[src/rtl/alu_issue_stage.sv]
// rtl/alu_issue_stage.sv - ALU issue stage: select decode, operand B mux, 2-entry skid-buffered handshake
module alu_issue_stage #(
    parameter int N = 8
) (
    input  logic         clk,
    input  logic         rst_n,
    input  logic         flush,
    input  logic         in_valid,
    output logic         in_ready,
    input  logic [N-1:0] rs1_data,
    input  logic [N-1:0] rs2_data,
    input  logic [N-1:0] imm,
    input  logic         alu_src,
    input  logic [1:0]   alu_op,
    input  logic [2:0]   funct3,
    input  logic         funct7b5,
    input  logic         is_rtype,
    output logic         out_valid,
    input  logic         out_ready,
    output logic [N-1:0] op_a,
    output logic [N-1:0] op_b,
    output logic [3:0]   alu_sel,
    output logic         illegal
);

    typedef enum logic [1:0] {EMPTY, ONE, TWO} state_t;

    state_t       state, state_nxt;
    logic [3:0]   dec_sel;
    logic         dec_ill;
    logic [N-1:0] b_mux;
    logic         accept, consume;
    logic         load_new, load_skid, load_from_skid;
    logic [N-1:0] skid_a, skid_b;
    logic [3:0]   skid_sel;
    logic         skid_ill;

    always_comb begin
        dec_sel = 4'b1111;
        dec_ill = 1'b1;
        case (alu_op)
            2'b00: begin dec_sel = 4'b0010; dec_ill = 1'b0; end
            2'b01: begin dec_sel = 4'b0110; dec_ill = 1'b0; end
            2'b10: begin
                case (funct3)
                    3'b000: begin
                        dec_sel = (is_rtype && funct7b5) ? 4'b0110 : 4'b0010;
                        dec_ill = 1'b0;
                    end
                    3'b111: begin dec_sel = 4'b0000; dec_ill = 1'b0; end
                    3'b110: begin dec_sel = 4'b0001; dec_ill = 1'b0; end
                    default: ;
                endcase
            end
            default: ;
        endcase
    end

    assign b_mux     = alu_src ? imm : rs2_data;
    assign out_valid = (state != EMPTY);
    assign accept    = in_valid && in_ready;
    assign consume   = out_valid && out_ready;

    always_comb begin
        state_nxt      = state;
        load_new       = 1'b0;
        load_skid      = 1'b0;
        load_from_skid = 1'b0;
        case (state)
            EMPTY: if (accept) begin
                state_nxt = ONE;
                load_new  = 1'b1;
            end
            ONE: begin
                if (accept && consume) begin
                    load_new = 1'b1;
                end else if (accept) begin
                    load_skid = 1'b1;
                    state_nxt = TWO;
                end else if (consume) begin
                    state_nxt = EMPTY;
                end
            end
            TWO: if (consume) begin
                load_from_skid = 1'b1;
                state_nxt      = ONE;
            end
            default: state_nxt = EMPTY;
        endcase
        // Flush wins over any same-cycle transfer; the incoming entry is dropped.
        if (flush) begin
            state_nxt      = EMPTY;
            load_new       = 1'b0;
            load_skid      = 1'b0;
            load_from_skid = 1'b0;
        end
    end

    always_ff @(posedge clk or negedge rst_n) begin
        if (!rst_n) begin
            state    <= EMPTY;
            in_ready <= 1'b1;
        end else begin
            state    <= state_nxt;
            in_ready <= (state_nxt != TWO);
        end
    end

    always_ff @(posedge clk or negedge rst_n) begin
        if (!rst_n) begin
            op_a     <= '0;
            op_b     <= '0;
            alu_sel  <= 4'b1111;
            illegal  <= 1'b0;
            skid_a   <= '0;
            skid_b   <= '0;
            skid_sel <= 4'b1111;
            skid_ill <= 1'b0;
        end else begin
            if (flush) begin
                alu_sel <= 4'b1111;
            end else if (load_new) begin
                op_a    <= rs1_data;
                op_b    <= b_mux;
                alu_sel <= dec_sel;
                illegal <= dec_ill;
            end else if (load_from_skid) begin
                op_a    <= skid_a;
                op_b    <= skid_b;
                alu_sel <= skid_sel;
                illegal <= skid_ill;
            end
            if (load_skid) begin
                skid_a   <= rs1_data;
                skid_b   <= b_mux;
                skid_sel <= dec_sel;
                skid_ill <= dec_ill;
            end
        end
    end

endmodule

[config.mk]
export PLATFORM = asap7
export DESIGN_NAME = alu_issue_stage
export DESIGN_NICKNAME = d
export VERILOG_FILES = /design/src/rtl/alu_issue_stage.sv
export SDC_FILE = /design/constraint.sdc
export NUM_CORES = 1
export LEC_CHECK = 0
export ABC_AREA = 1
export BUFFER_PORTS_ARGS = -buffer_cell BUFx2_ASAP7_75t_R
export CAP_MARGIN = 10
export CORE_MARGIN = 2
export CORE_UTILIZATION = 50
export CORNER = TC
export DETAILED_ROUTE_END_ITERATION = 12
export PLACE_DENSITY = 0.8
export SLEW_MARGIN = 20
export SYNTH_ARGS = -nofsm -noshare
export SYNTH_HDL_FRONTEND = slang
export SYNTH_SLANG_ARGS = --single-unit
[constraint.sdc]
# times in ps, capacitances in fF
create_clock -name clk -period 230 [get_ports clk]
set_input_delay 23 -clock clk [delete_from_list [all_inputs] [get_ports clk]]
set_output_delay 23 -clock clk [all_outputs]
set_load 3 [all_outputs]
# After elaboration in Yosys (flattened, before gate mapping)
# Cells that the tools add are included.
[word_totals]
reg_bits = 45
output_inout_bits = 23
[classes]
eq_ne = 7
mux = 32
bitwise_logic = 1
reduce_logical = 13
[ops]
columns = ["operator", "count"]
rows = [
  ["$mux W8", 5],
  ["$pmux W4 S3", 2],
  ["$mux W1", 12],
  ["$mux W2", 6],
  ["$mux W4", 3],
  ["$eq A3 B3 Y1 const B", 2],
  ["$pmux W2 S3", 1],
  ["$eq A2 B1 Y1 const B", 2],
  ["$eq A2 B2 Y1 const B", 2],
  ["$logic_and A1 B1 Y1", 4],
  ["$logic_not A2 Y1", 2],
  ["$pmux W1 S2", 2],
  ["$reduce_bool A2 Y1", 2],
  ["$logic_not A3 Y1", 1],
  ["$mux W3", 1],
  ["$reduce_bool A3 Y1", 1],
  ["$reduce_or A3 Y1", 1],
  ["$ne A2 B2 Y1 const B", 1],
  ["$reduce_and A2 Y1", 1],
  ["$reduce_or A2 Y1", 1],
  ["$not A1 Y1", 1],
]

# Depth between registers and ports, before layout
# Gate-level depths: netlist of the first run.
[depth]
word_depth = 8
ltp_mapped = 8

# Worst setup path after synthesis of the first run
# No wires, ideal clock.
[synth_timing]
path_kind = "flip-flop to flip-flop"
start = "register state[1]"
end = "register op_b[6]"
setup_time_ps = 23.4
arrival_ps = 215.4
setup_slack_ps = -8.7
path_stages_with_launch = 7
n_path_buf = 1
cell_sequence = "DFFASRHQNx1 > INVx1 > NOR3x1 > NAND3x2 > BUFx6f > NOR2x1 > OAI21x1"
[synth_via]
elab_chain_len = 8
word_cells_on_any_way = 15
[synth_rtl]
columns = ["item", "line", "rtl"]
rows = [
  ["start, declared", "28", "state_t state, state_nxt;"],
  ["start signal, assigned", "104", "state <= state_nxt;"],
  ["$reduce_bool A2 Y1", "60", "assign out_valid = (state != EMPTY);"],
  ["$logic_and A1 B1 Y1", "62", "assign consume = out_valid && out_ready;"],
  ["$logic_and A1 B1 Y1", "75", "if (accept && consume) begin"],
  ["$mux W1", "75", ""],
  ["$pmux W1 S2", "69", "case (state)"],
  ["$mux W1", "91", "if (flush) begin"],
  ["$reduce_bool A2 Y1 (no line)", "-", ""],
  ["$reduce_and A2 Y1 (no line)", "-", ""],
  ["end signal, assigned", "124", "op_b <= b_mux;"],
  ["end signal, assigned", "129", "op_b <= skid_b;"],
  ["end, declared", "21", "output logic [N-1:0] op_b,"],
]
# Several ways; a longest one is shown, not always the timed one.
# A chain may end at the register's enable or synchronous reset.

# Worst setup path after layout of the first run
[layout_timing]
start = "register state[1]"
end = "register op_a[2]"
[layout_via]
elab_chain_len = 8
word_cells_on_any_way = 15
[layout_rtl]
columns = ["item", "line", "rtl"]
rows = [
  ["$reduce_bool A2 Y1", "60", ""],
  ["$logic_and A1 B1 Y1", "62", ""],
  ["$logic_and A1 B1 Y1", "75", ""],
  ["$mux W1", "75", ""],
  ["$pmux W1 S2", "69", ""],
  ["$mux W1", "91", ""],
  ["$reduce_bool A2 Y1 (no line)", "-", ""],
  ["$reduce_and A2 Y1 (no line)", "-", ""],
  ["end signal, assigned", "123", "op_a <= rs1_data;"],
  ["end signal, assigned", "128", "op_a <= skid_a;"],
  ["end, declared", "20", "output logic [N-1:0] op_a,"],
]
# Several ways; a longest one is shown, not always the timed one.

==> out/qor.csv, run 1 <==
metric;value;unit
dr_wl_m4;90;um
max_stage_delay;77;ps
syn_inst;271;
p_leak;38.2;nW
hold_violations;0;
grt_max_degree;17;
clk_path_buf_depth;2;
drive_gt1_frac;0.437;
diodes;0;
slew_viol_final;0;
fp-row-count;31;
end_kind;flop;
vias_per_cell;5.94;
m3_length;459;um
switching_share;0.359;
final_nets;466;
hold-worst-slack;2.17;ps
drc_errors;0;
p_int;0.454;mW
ys_types;26;
overflow;0;
ioPinCount;60;
finalWorstSetupSlack;-12.3;ps
syn_area_per_cell;0.141;um^2
cts-root-buf;BUFx2;
required;269;ps
status;finished, violations left;
cts-htree-levels;2;
combPwrFrac;0.368;
p_total;0.709;mW
coreArea;72.3;um^2
postLayoutCoreUtil;0.723;
dieArea;162;um^2
wl_per_cell;1.74;um
pre_cts_ws;-13.3;ps
rsz0062_at_grt;yes;
dr_total_vias;2922;
critPathLaunchType;flop;
hpwl;628;um
syn_area;38.1;um^2
fmax;4.13;GHz
post_dp_cell_area;47.2;um^2
failed_checks;negative setup slack;
grt_pass1_wl;1360;um
post-route-period-util;1.05;
first_pass_iters;3;
pwr-share-seq;0.453;
ys_seq_area_frac;0.447;
ys_ff_latch;45;
design_area;52.3;um^2
skew;6.68;ps
wl_m2;271;um
wl;854;um
gp_congestion;0.556;
die_h;12.7;um
clock_latency;58;ps
crit_chain;INVx1 -> NOR3x1 -> NAND3x2 -> BUFx6f -> NOR2x1 -> OAI21x1;
max_cap_viol_count;0;
critical_path_class;flop to flop;
numCtsBuffers;5;
crit_slowest_cell;DFFASRHQNx1;
min_path_type;input port to asynchronous set/reset pin;
layout_commonest_cell;BUFx2;
ant_nets;0;
grt_pass1_vias;2751;
cp_data_arrival_time;281;ps
peakVddDrop;4.28;mV
finalCriticalPeriod;242;ps
mostFrequentLayoutCells;BUFx2 (90), AO21x1 (46), DFFASRHQNx1 (45), TIEHIx1 (45), INVx1 (31);
cellPowerDensity;13500;nW/um^2
yosys_warnings;1;
drtIter0Drc;60;
port_buffers;59;
grt_usage;0.0626;
cts_sinks;45;
tightest_slew;71.9;ps
start_util;0.527;
p_sw;0.255;mW
critPathMaxFanout;8;
die_w;12.7;um
clk_pin_slew_worst_paths;47;ps
power_frac_clock;0.180;
cts_tree;built;
slew-limit-headroom;0.775;
setup_violations;42;
reg2reg_slack;-12;ps
syn2layout_area_growth;37.2;%
==> path summary, 6_finish.rpt <==
path,startpoint,to,cells after the start
min in group clk,alu_op[0],skid_sel[2],4
setup / recovery,state[1],op_a[2],6
setup reg to reg,state[1],op_a[2],6
hold reg to reg,skid_sel[2],skid_sel[2],1
hold / removal,rst_n,skid_sel[0],3
max in group asynchronous,rst_n,op_a[3],4
==> layout make-up <==
cell class	instances	area [um^2]
Fill cell	396	20.0
Multi-Input combinational cell	176	19.0
Sequential cell	45	17.1
Timing Repair Buffer	120	9.99
Tie cell	45	1.97
Tap cell	62	1.81
Inverter	36	1.68
Clock buffer	6	0.569
Clock inverter	2	0.204
==> metal layers <==
layer,share of wire,global-route usage
M2,0.32,0.120
M3,0.54,0.140
M4,0.11,0.0243
M5,0.037,0.0179
M6,0,0
M7,0,0
==> registers in the layout (all words and copies together) (netlist names) <==
signal and count:
illegal 1, in_ready 1, skid_a 8, op_a 8
skid_ill 1, skid_sel 4, alu_sel 4, state 2
skid_b 8, op_b 8
==> cell families after synthesis <==
group           after synthesis  share of synthesized area
compound gates               98                      0.260
buf+inv                      49                     0.0841
flops                        45                      0.447
other cells                   1                    0.00115
simple gates                 78                      0.207
==> power by group through the flow <==
stage                     clock, mW  sequential (mW)  combinational (mW)
after floorplan                   0            0.317               0.174
after global placement            0            0.320               0.232
after detailed placement          0            0.322               0.236
after CTS                     0.128            0.315               0.251
after global routing          0.135            0.324               0.273
final                         0.127            0.321               0.261
==> worst max-delay path, delay by kind of cell, from the launching register on <==
family,cells,cell delay [ps]
and+or+nand+nor,3,74
AOI/OAI and AO/OA,1,13
DFF,1,77
buffers and inverters,2,56
==> cells in the mapped netlist <==
cell type    count  share of area
OR2x2            1         0.0023
NAND3x2          2          0.015
AO21x1          46           0.11
NOR3x1           5          0.021
TIEHIx1          1         0.0011
AOI211x1         1         0.0046
NOR2x1          43          0.099
INVx1           32          0.037
NAND2x2          1         0.0038
NAND3x1          1         0.0042
OR3x1            1         0.0023
BUFx3            3         0.0069
DFFASRHQNx1     45           0.45
NOR2x2           3          0.011
INVx4            1         0.0023
OAI22x1          1         0.0038
BUFx6f           7          0.027
NAND2x1         11          0.025
AND2x2          10          0.023
OAI21x1         24          0.073
AOI21x1          8          0.024
INVx2            3         0.0046
BUFx2            2         0.0038
AO21x2           1         0.0027
OA21x2          17          0.046
BUFx4f           1         0.0031
==> per-stage QoR <==
step / TNS [ps] / cells
finish: -248 / 492
global route: -457 / 492
CTS: -87.5 / 487
detailed placement: -201 / 448
global placement: -128 / 448
floorplan: -145 / 315
==> what timing repair did <==
action,CTS,global route
hold buffers,25,2
setup endpoints to repair,35,42
pin swaps,11,2
gates cloned,4,1
hold endpoints to repair,38,3
resized for setup,21,15
setup buffers,2,2
(Power assumes the default switching activity.)
==> inputs of run 2 (changes only) <==
--- a/config.mk
+++ b/config.mk
@@ -13,6 +13,7 @@
 export CORNER = TC
 export DETAILED_ROUTE_END_ITERATION = 12
 export PLACE_DENSITY = 0.8
+export SETUP_SLACK_MARGIN = 50.0
 export SLEW_MARGIN = 20
 export SYNTH_ARGS = -nofsm -noshare
 export SYNTH_HDL_FRONTEND = slang
==> out/qor.csv, run 2 (synthesis results as in run 1) <==
metric;value;unit;change
status;finished, violations left;;unchanged
failed_checks;negative setup slack;;unchanged
rsz0062_at_grt;yes;;unchanged
fp-row-count;31;;unchanged
drtIter0Drc;106;;was 60
hpwl;595;um;was 628 um
post-route-period-util;1.04;;was 1.05
final_nets;473;;was 466
p_leak;38.7;nW;was 38.2 nW
dieArea;162;um^2;unchanged
die_w;12.7;um;unchanged
tightest_slew;152;ps;was 71.9 ps
syn2layout_area_growth;37.1;%;was 37.2%
vias_per_cell;5.70;;was 5.94
hold-worst-slack;2.58;ps;was 2.17 ps
postLayoutCoreUtil;0.723;;about the same
required;270;ps;was 269 ps
ioPinCount;60;;unchanged
dr_total_vias;2842;;was 2922
cts_sinks;45;;unchanged
slew-limit-headroom;0.526;;was 0.775
cts_tree;built;;unchanged
critical-path-top-delay-family;flip-flops;;unchanged
overflow;0;;unchanged
crit_chain;BUFx3 -> NAND3x2 -> OAI21x1 -> BUFx3 -> AO21x1 -> OAI21x1;;was INVx1 -> NOR3x1 -> NAND3x2 -> BUFx6f -> NOR2x1 -> OAI21x1
mostFrequentLayoutCells;BUFx2 (68), BUFx3 (55), AO21x1 (46), DFFASRHQNx1 (45), TIEHIx1 (45);;was BUFx2 (90), AO21x1 (46), DFFASRHQNx1 (45), TIEHIx1 (45), INVx1 (31)
hold_violations;0;;unchanged
grt_usage;0.0589;;was 0.0626
wl;771;um;was 854 um
critPathMaxFanout;7;;was 8
diodes;0;;unchanged
start_util;0.527;;unchanged
max_stage_delay;76;ps;was 77 ps
p_total;0.703;mW;was 0.709 mW
fin_cells;499;;was 492
port_buffers;59;;unchanged
cp_data_arrival_time;280;ps;was 281 ps
wl_per_cell;1.55;um;was 1.74 um
cts-root-buf;BUFx2;;unchanged
setup_violations;35;;was 42
critPathLaunchType;flop;;unchanged
ant_nets;0;;unchanged
grt_pass1_vias;2706;;was 2751
gp_congestion;0.543;;was 0.556
finalCriticalPeriod;240;ps;was 242 ps
end_kind;flop;;unchanged
fmax;4.17;GHz;was 4.13 GHz
layout_commonest_cell;BUFx2;;unchanged
min_path_type;input port to flop;;was input port to asynchronous set/reset pin
crit_slowest_cell;DFFASRHQNx1;;unchanged
clock_latency;56;ps;was 58 ps
slew_viol_final;0;;unchanged
grt_max_degree;31;;was 17
clk_pin_slew_worst_paths;43;ps;was 47 ps
first_pass_iters;3;;unchanged
numCtsBuffers;5;;unchanged
finalWorstSetupSlack;-9.89;ps;was -12.3 ps
max_cap_viol_count;0;;unchanged
cellPowerDensity;13400;nW/um^2;was 13500 nW/um^2
critical_path_buf_inv_count;2;;unchanged
peakVddDrop;3.45;mV;was 4.28 mV
drive_gt1_frac;0.426;;was 0.437
cts-htree-levels;2;;unchanged
drc_errors;0;;unchanged
coreArea;72.3;um^2;unchanged
clk_path_buf_depth;2;;unchanged
critical_path_class;flop to flop;;unchanged
grt_pass1_wl;1290;um;was 1360 um
skew;4.77;ps;was 6.68 ps
die_h;12.7;um;unchanged
post-place-cells;444;;was 448
run 2: layer usage:
| metal | track usage | up-vias | routed length [um] |
|---|---|---|---|
| M5 | 0.0206 | 0 | 31 |
| M7 | 0 | - | 0 |
| M6 | 0 | 0 | 0 |
| M3 | 0.120 | 123 | 387 |
| M1 | - | 1154 | - |
| M2 | 0.123 | 1533 | 288 |
| M4 | 0.0228 | 32 | 64 |
run 2: power by group:
part | internal [mW] | switching, mW | leakage (nW)
Sequential | 0.277 | 0.0431 | 8.08
Combinational | 0.146 | 0.128 | 30.0
Clock | 0.0308 | 0.0776 | 0.614
Total | 0.454 | 0.248 | 38.7
run 2: cell type report:
type / instances / area [um^2]
Inverter: 36 / 1.71
Fill cell: 372 / 20.0
Timing Repair Buffer: 127 / 10.8
Tap cell: 62 / 1.81
Multi-Input combinational cell: 176 / 18.3
Clock buffer: 6 / 0.437
Tie cell: 45 / 1.97
Sequential cell: 45 / 17.1
Clock inverter: 2 / 0.175
run 2: worst paths after layout:
| check | start | end | slack [ps] | cells past startpoint |
|---|---|---|---|---|
| min in group asynchronous | rst_n | skid_ill | 3 | 2 |
| max in group asynchronous | rst_n | op_b[4] | 138 | 3 |
| hold / removal | rs2_data[0] | op_b[0] | 3 | 4 |
| hold reg to reg | skid_sel[2] | skid_sel[2] | 58 | 1 |
| setup / recovery | state[1] | op_a[4] | -10 | 6 |
| setup reg to reg | state[1] | op_a[4] | -10 | 6 |
run 2: tightest hold or removal path, stage by stage:
cell,delay [ps]
BUFx2,15
AO21x1,23
NOR2x1,13
OAI21x1,9
run 2: metrics by stage:
step / setup slack, ps / instance area, um^2 / setup TNS, ps
2_1_floorplan: -8.71 / 40.4 / -150
3_3_place_gp: 0.680 / 46.9 / 0
3_5_place_dp: -6.50 / 46.9 / -46.2
4_1_cts: -10.2 / 50.7 / -195
5_1_grt: -19.3 / 52.3 / -554
6_report: -9.89 / 52.3 / -224
run 2: repair_timing:
action	CTS	global route
setup buffers	11	8
endpoints found under the setup margin	68	68
resized for setup	31	9
cloned	3	0
pin swaps	6	1
hold buffers	19	6
endpoints found under the hold margin	37	6
==> inputs of run 3 (changes only) <==
--- a/config.mk
+++ b/config.mk
@@ -6,6 +6,7 @@
 export NUM_CORES = 1
 export LEC_CHECK = 0
 export ABC_AREA = 1
+export ABC_CLOCK_PERIOD_IN_PS = 230
 export BUFFER_PORTS_ARGS = -buffer_cell BUFx2_ASAP7_75t_R
 export CAP_MARGIN = 10
 export CORE_MARGIN = 2
@@ -18,3 +19,4 @@
 export SYNTH_ARGS = -nofsm -noshare
 export SYNTH_HDL_FRONTEND = slang
 export SYNTH_SLANG_ARGS = --single-unit
+export TNS_END_PERCENT = 10
==> out/qor.csv, run 3 (synthesis results as in run 1) <==
metric;value;unit;change
cts-htree-levels;2;;unchanged
hold-worst-slack;1.99;ps;was 2.58 ps
fin_cells;473;;was 499
wl_m2;251;um;was 288 um
final.fill_count;409;;was 372
tightest_slew;66.3;ps;was 152 ps
clk_pin_slew_worst_paths;38;ps;was 43 ps
end_kind;flop;;unchanged
max_stage_delay;79;ps;was 76 ps
post-place-cells;444;;unchanged
failed_checks;negative setup slack;;unchanged
gp_congestion;0.532;;was 0.543
setup_violations;31;;was 35
p_int;0.447;mW;was 0.454 mW
design_area;50.0;um^2;was 52.3 um^2
die_w;12.7;um;unchanged
final_nets;448;;was 473
switching_share;0.344;;was 0.353
drive_gt1_frac;0.372;;was 0.426
grt_pass1_vias;2661;;was 2706
critical_path_class;flop to flop;;unchanged
pwr-share-seq;0.463;;was 0.456
mostFrequentLayoutCells;BUFx2 (62), AO21x1 (46), DFFASRHQNx1 (45), TIEHIx1 (45), NOR2x1 (41);;was BUFx2 (68), BUFx3 (55), AO21x1 (46), DFFASRHQNx1 (45), TIEHIx1 (45)
wl_per_cell;1.61;um;was 1.55 um
overflow;0;;unchanged
ioPinCount;60;;unchanged
crit_start;state[1];;unchanged
port_buffers;59;;unchanged
post_dp_cell_area;46.9;um^2;about the same
first_pass_iters;4;;was 3
p_leak;35.7;nW;was 38.7 nW
diodes;0;;unchanged
syn2layout_area_growth;31.2;%;was 37.1%
dieArea;162;um^2;unchanged
m3_length;394;um;was 387 um
grt_max_degree;26;;was 31
cellPowerDensity;13600;nW/um^2;was 13400 nW/um^2
required;267;ps;was 270 ps
critPathMaxFanout;9;;was 7
drc_errors;0;;unchanged
numCtsBuffers;5;;unchanged
p_total;0.682;mW;was 0.703 mW
hold_path.startpoint;rs1_data[7];;was rs2_data[0]
finalCriticalPeriod;239;ps;was 240 ps
dr_total_vias;2704;;was 2842
power_frac_clock;0.168;;was 0.154
crit_chain;BUFx3 -> NAND3x2 -> OAI21x1 -> BUFx3 -> AO21x1 -> OAI21x1;;unchanged
cts-root-buf;BUFx2;;unchanged
wl;762;um;was 771 um
combPwrFrac;0.370;;was 0.390
pre_cts_ws;-8.50;ps;was -6.50 ps
top_layer;M5;;unchanged
start_util;0.527;;unchanged
fmax;4.19;GHz;was 4.17 GHz
cts_sinks;45;;unchanged
ant_nets;0;;unchanged
cts_tree;built;;unchanged
rsz0062_at_grt;yes;;unchanged
layout_commonest_cell;BUFx2;;unchanged
grt_usage;0.0581;;was 0.0589
drtIter0Drc;96;;was 106
peakVddDrop;3.53;mV;was 3.45 mV
hold_violations;0;;unchanged
clock_latency;55;ps;was 56 ps
critPathLaunchType;flop;;unchanged
max_cap_viol_count;0;;unchanged
clk_path_buf_depth;2;;unchanged
fp-row-count;31;;unchanged
postLayoutCoreUtil;0.692;;was 0.723
hpwl;589;um;was 595 um
slew_viol_final;0;;unchanged
post-route-period-util;1.04;;about the same
coreArea;72.3;um^2;unchanged
fin_setup_tns;-145;ps;was -224 ps
min_path_type;input port to flop;;unchanged
crit_slowest_cell;DFFASRHQNx1;;unchanged
cp_data_arrival_time;276;ps;was 280 ps
slew-limit-headroom;0.793;;was 0.526
grt_pass1_wl;1260;um;was 1290 um
finalWorstSetupSlack;-8.80;ps;was -9.89 ps
status;finished, violations left;;unchanged
vias_per_cell;5.72;;was 5.70
skew;5.23;ps;was 4.77 ps
reg2reg_from;state[1];;unchanged
die_h;12.7;um;unchanged
dr_wl_m4;84;um;was 64 um
p_sw;0.235;mW;was 0.248 mW
[run 3: path summary, 6_finish.rpt]
path	depth (start not counted)	slack (ps)	end
worst max-delay path	6	-9	op_b[0]
worst min-delay path	4	2	op_a[7]
worst max register to register	6	-9	op_b[0]
worst min register to register	1	56	skid_sel[2]
max in group asynchronous	4	157	op_a[5]
min in group asynchronous	3	5	alu_sel[2]
[run 3: what timing repair did]
item | 4_1_cts | 5_1_grt
hold buffers | 18 | 3
pin swaps | 9 | 1
gates cloned | 0 | 0
endpoints found under the hold margin | 37 | 3
setup endpoints to repair | 68 | 68
setup buffers | 1 | 0
resized for setup | 28 | 5
[run 3: area by class of cell]
class                   instances  area (um^2)  area share
clock buffers                   6        0.569      0.0114
clock inverters                 1       0.0729     0.00146
inverters                      36         1.71      0.0341
multi-input cells             176         17.9       0.358
flip-flops and latches         45         17.1       0.341
well taps                      62         1.81      0.0361
tie cells                      45         1.97      0.0393
repair buffers                102         8.91       0.178
[run 3: worst max-delay path, delay by kind of cell (launching register included)]
kind | cells | cell delay [ps]
AO/OA/AOI/OAI | 3 | 56
AND/OR/NAND/NOR | 1 | 22
buffers and inverters | 2 | 61
flip-flops | 1 | 79
[run 3: power groups by stage]
stage | registers (mW) | clock network [mW] | logic [mW]
floorplan | 0.317 | 0 | 0.174
global placement | 0.321 | 0 | 0.229
detailed placement | 0.322 | 0 | 0.233
CTS | 0.315 | 0.115 | 0.251
global route | 0.319 | 0.122 | 0.266
finish | 0.315 | 0.114 | 0.252
[run 3: routing by layer]
layer / vias up / track usage
M6: 0 / 0
M1: 1103 / -
M5: 0 / 0.0194
M4: 40 / 0.0211
M7: - / 0
M2: 1402 / 0.117
M3: 159 / 0.124
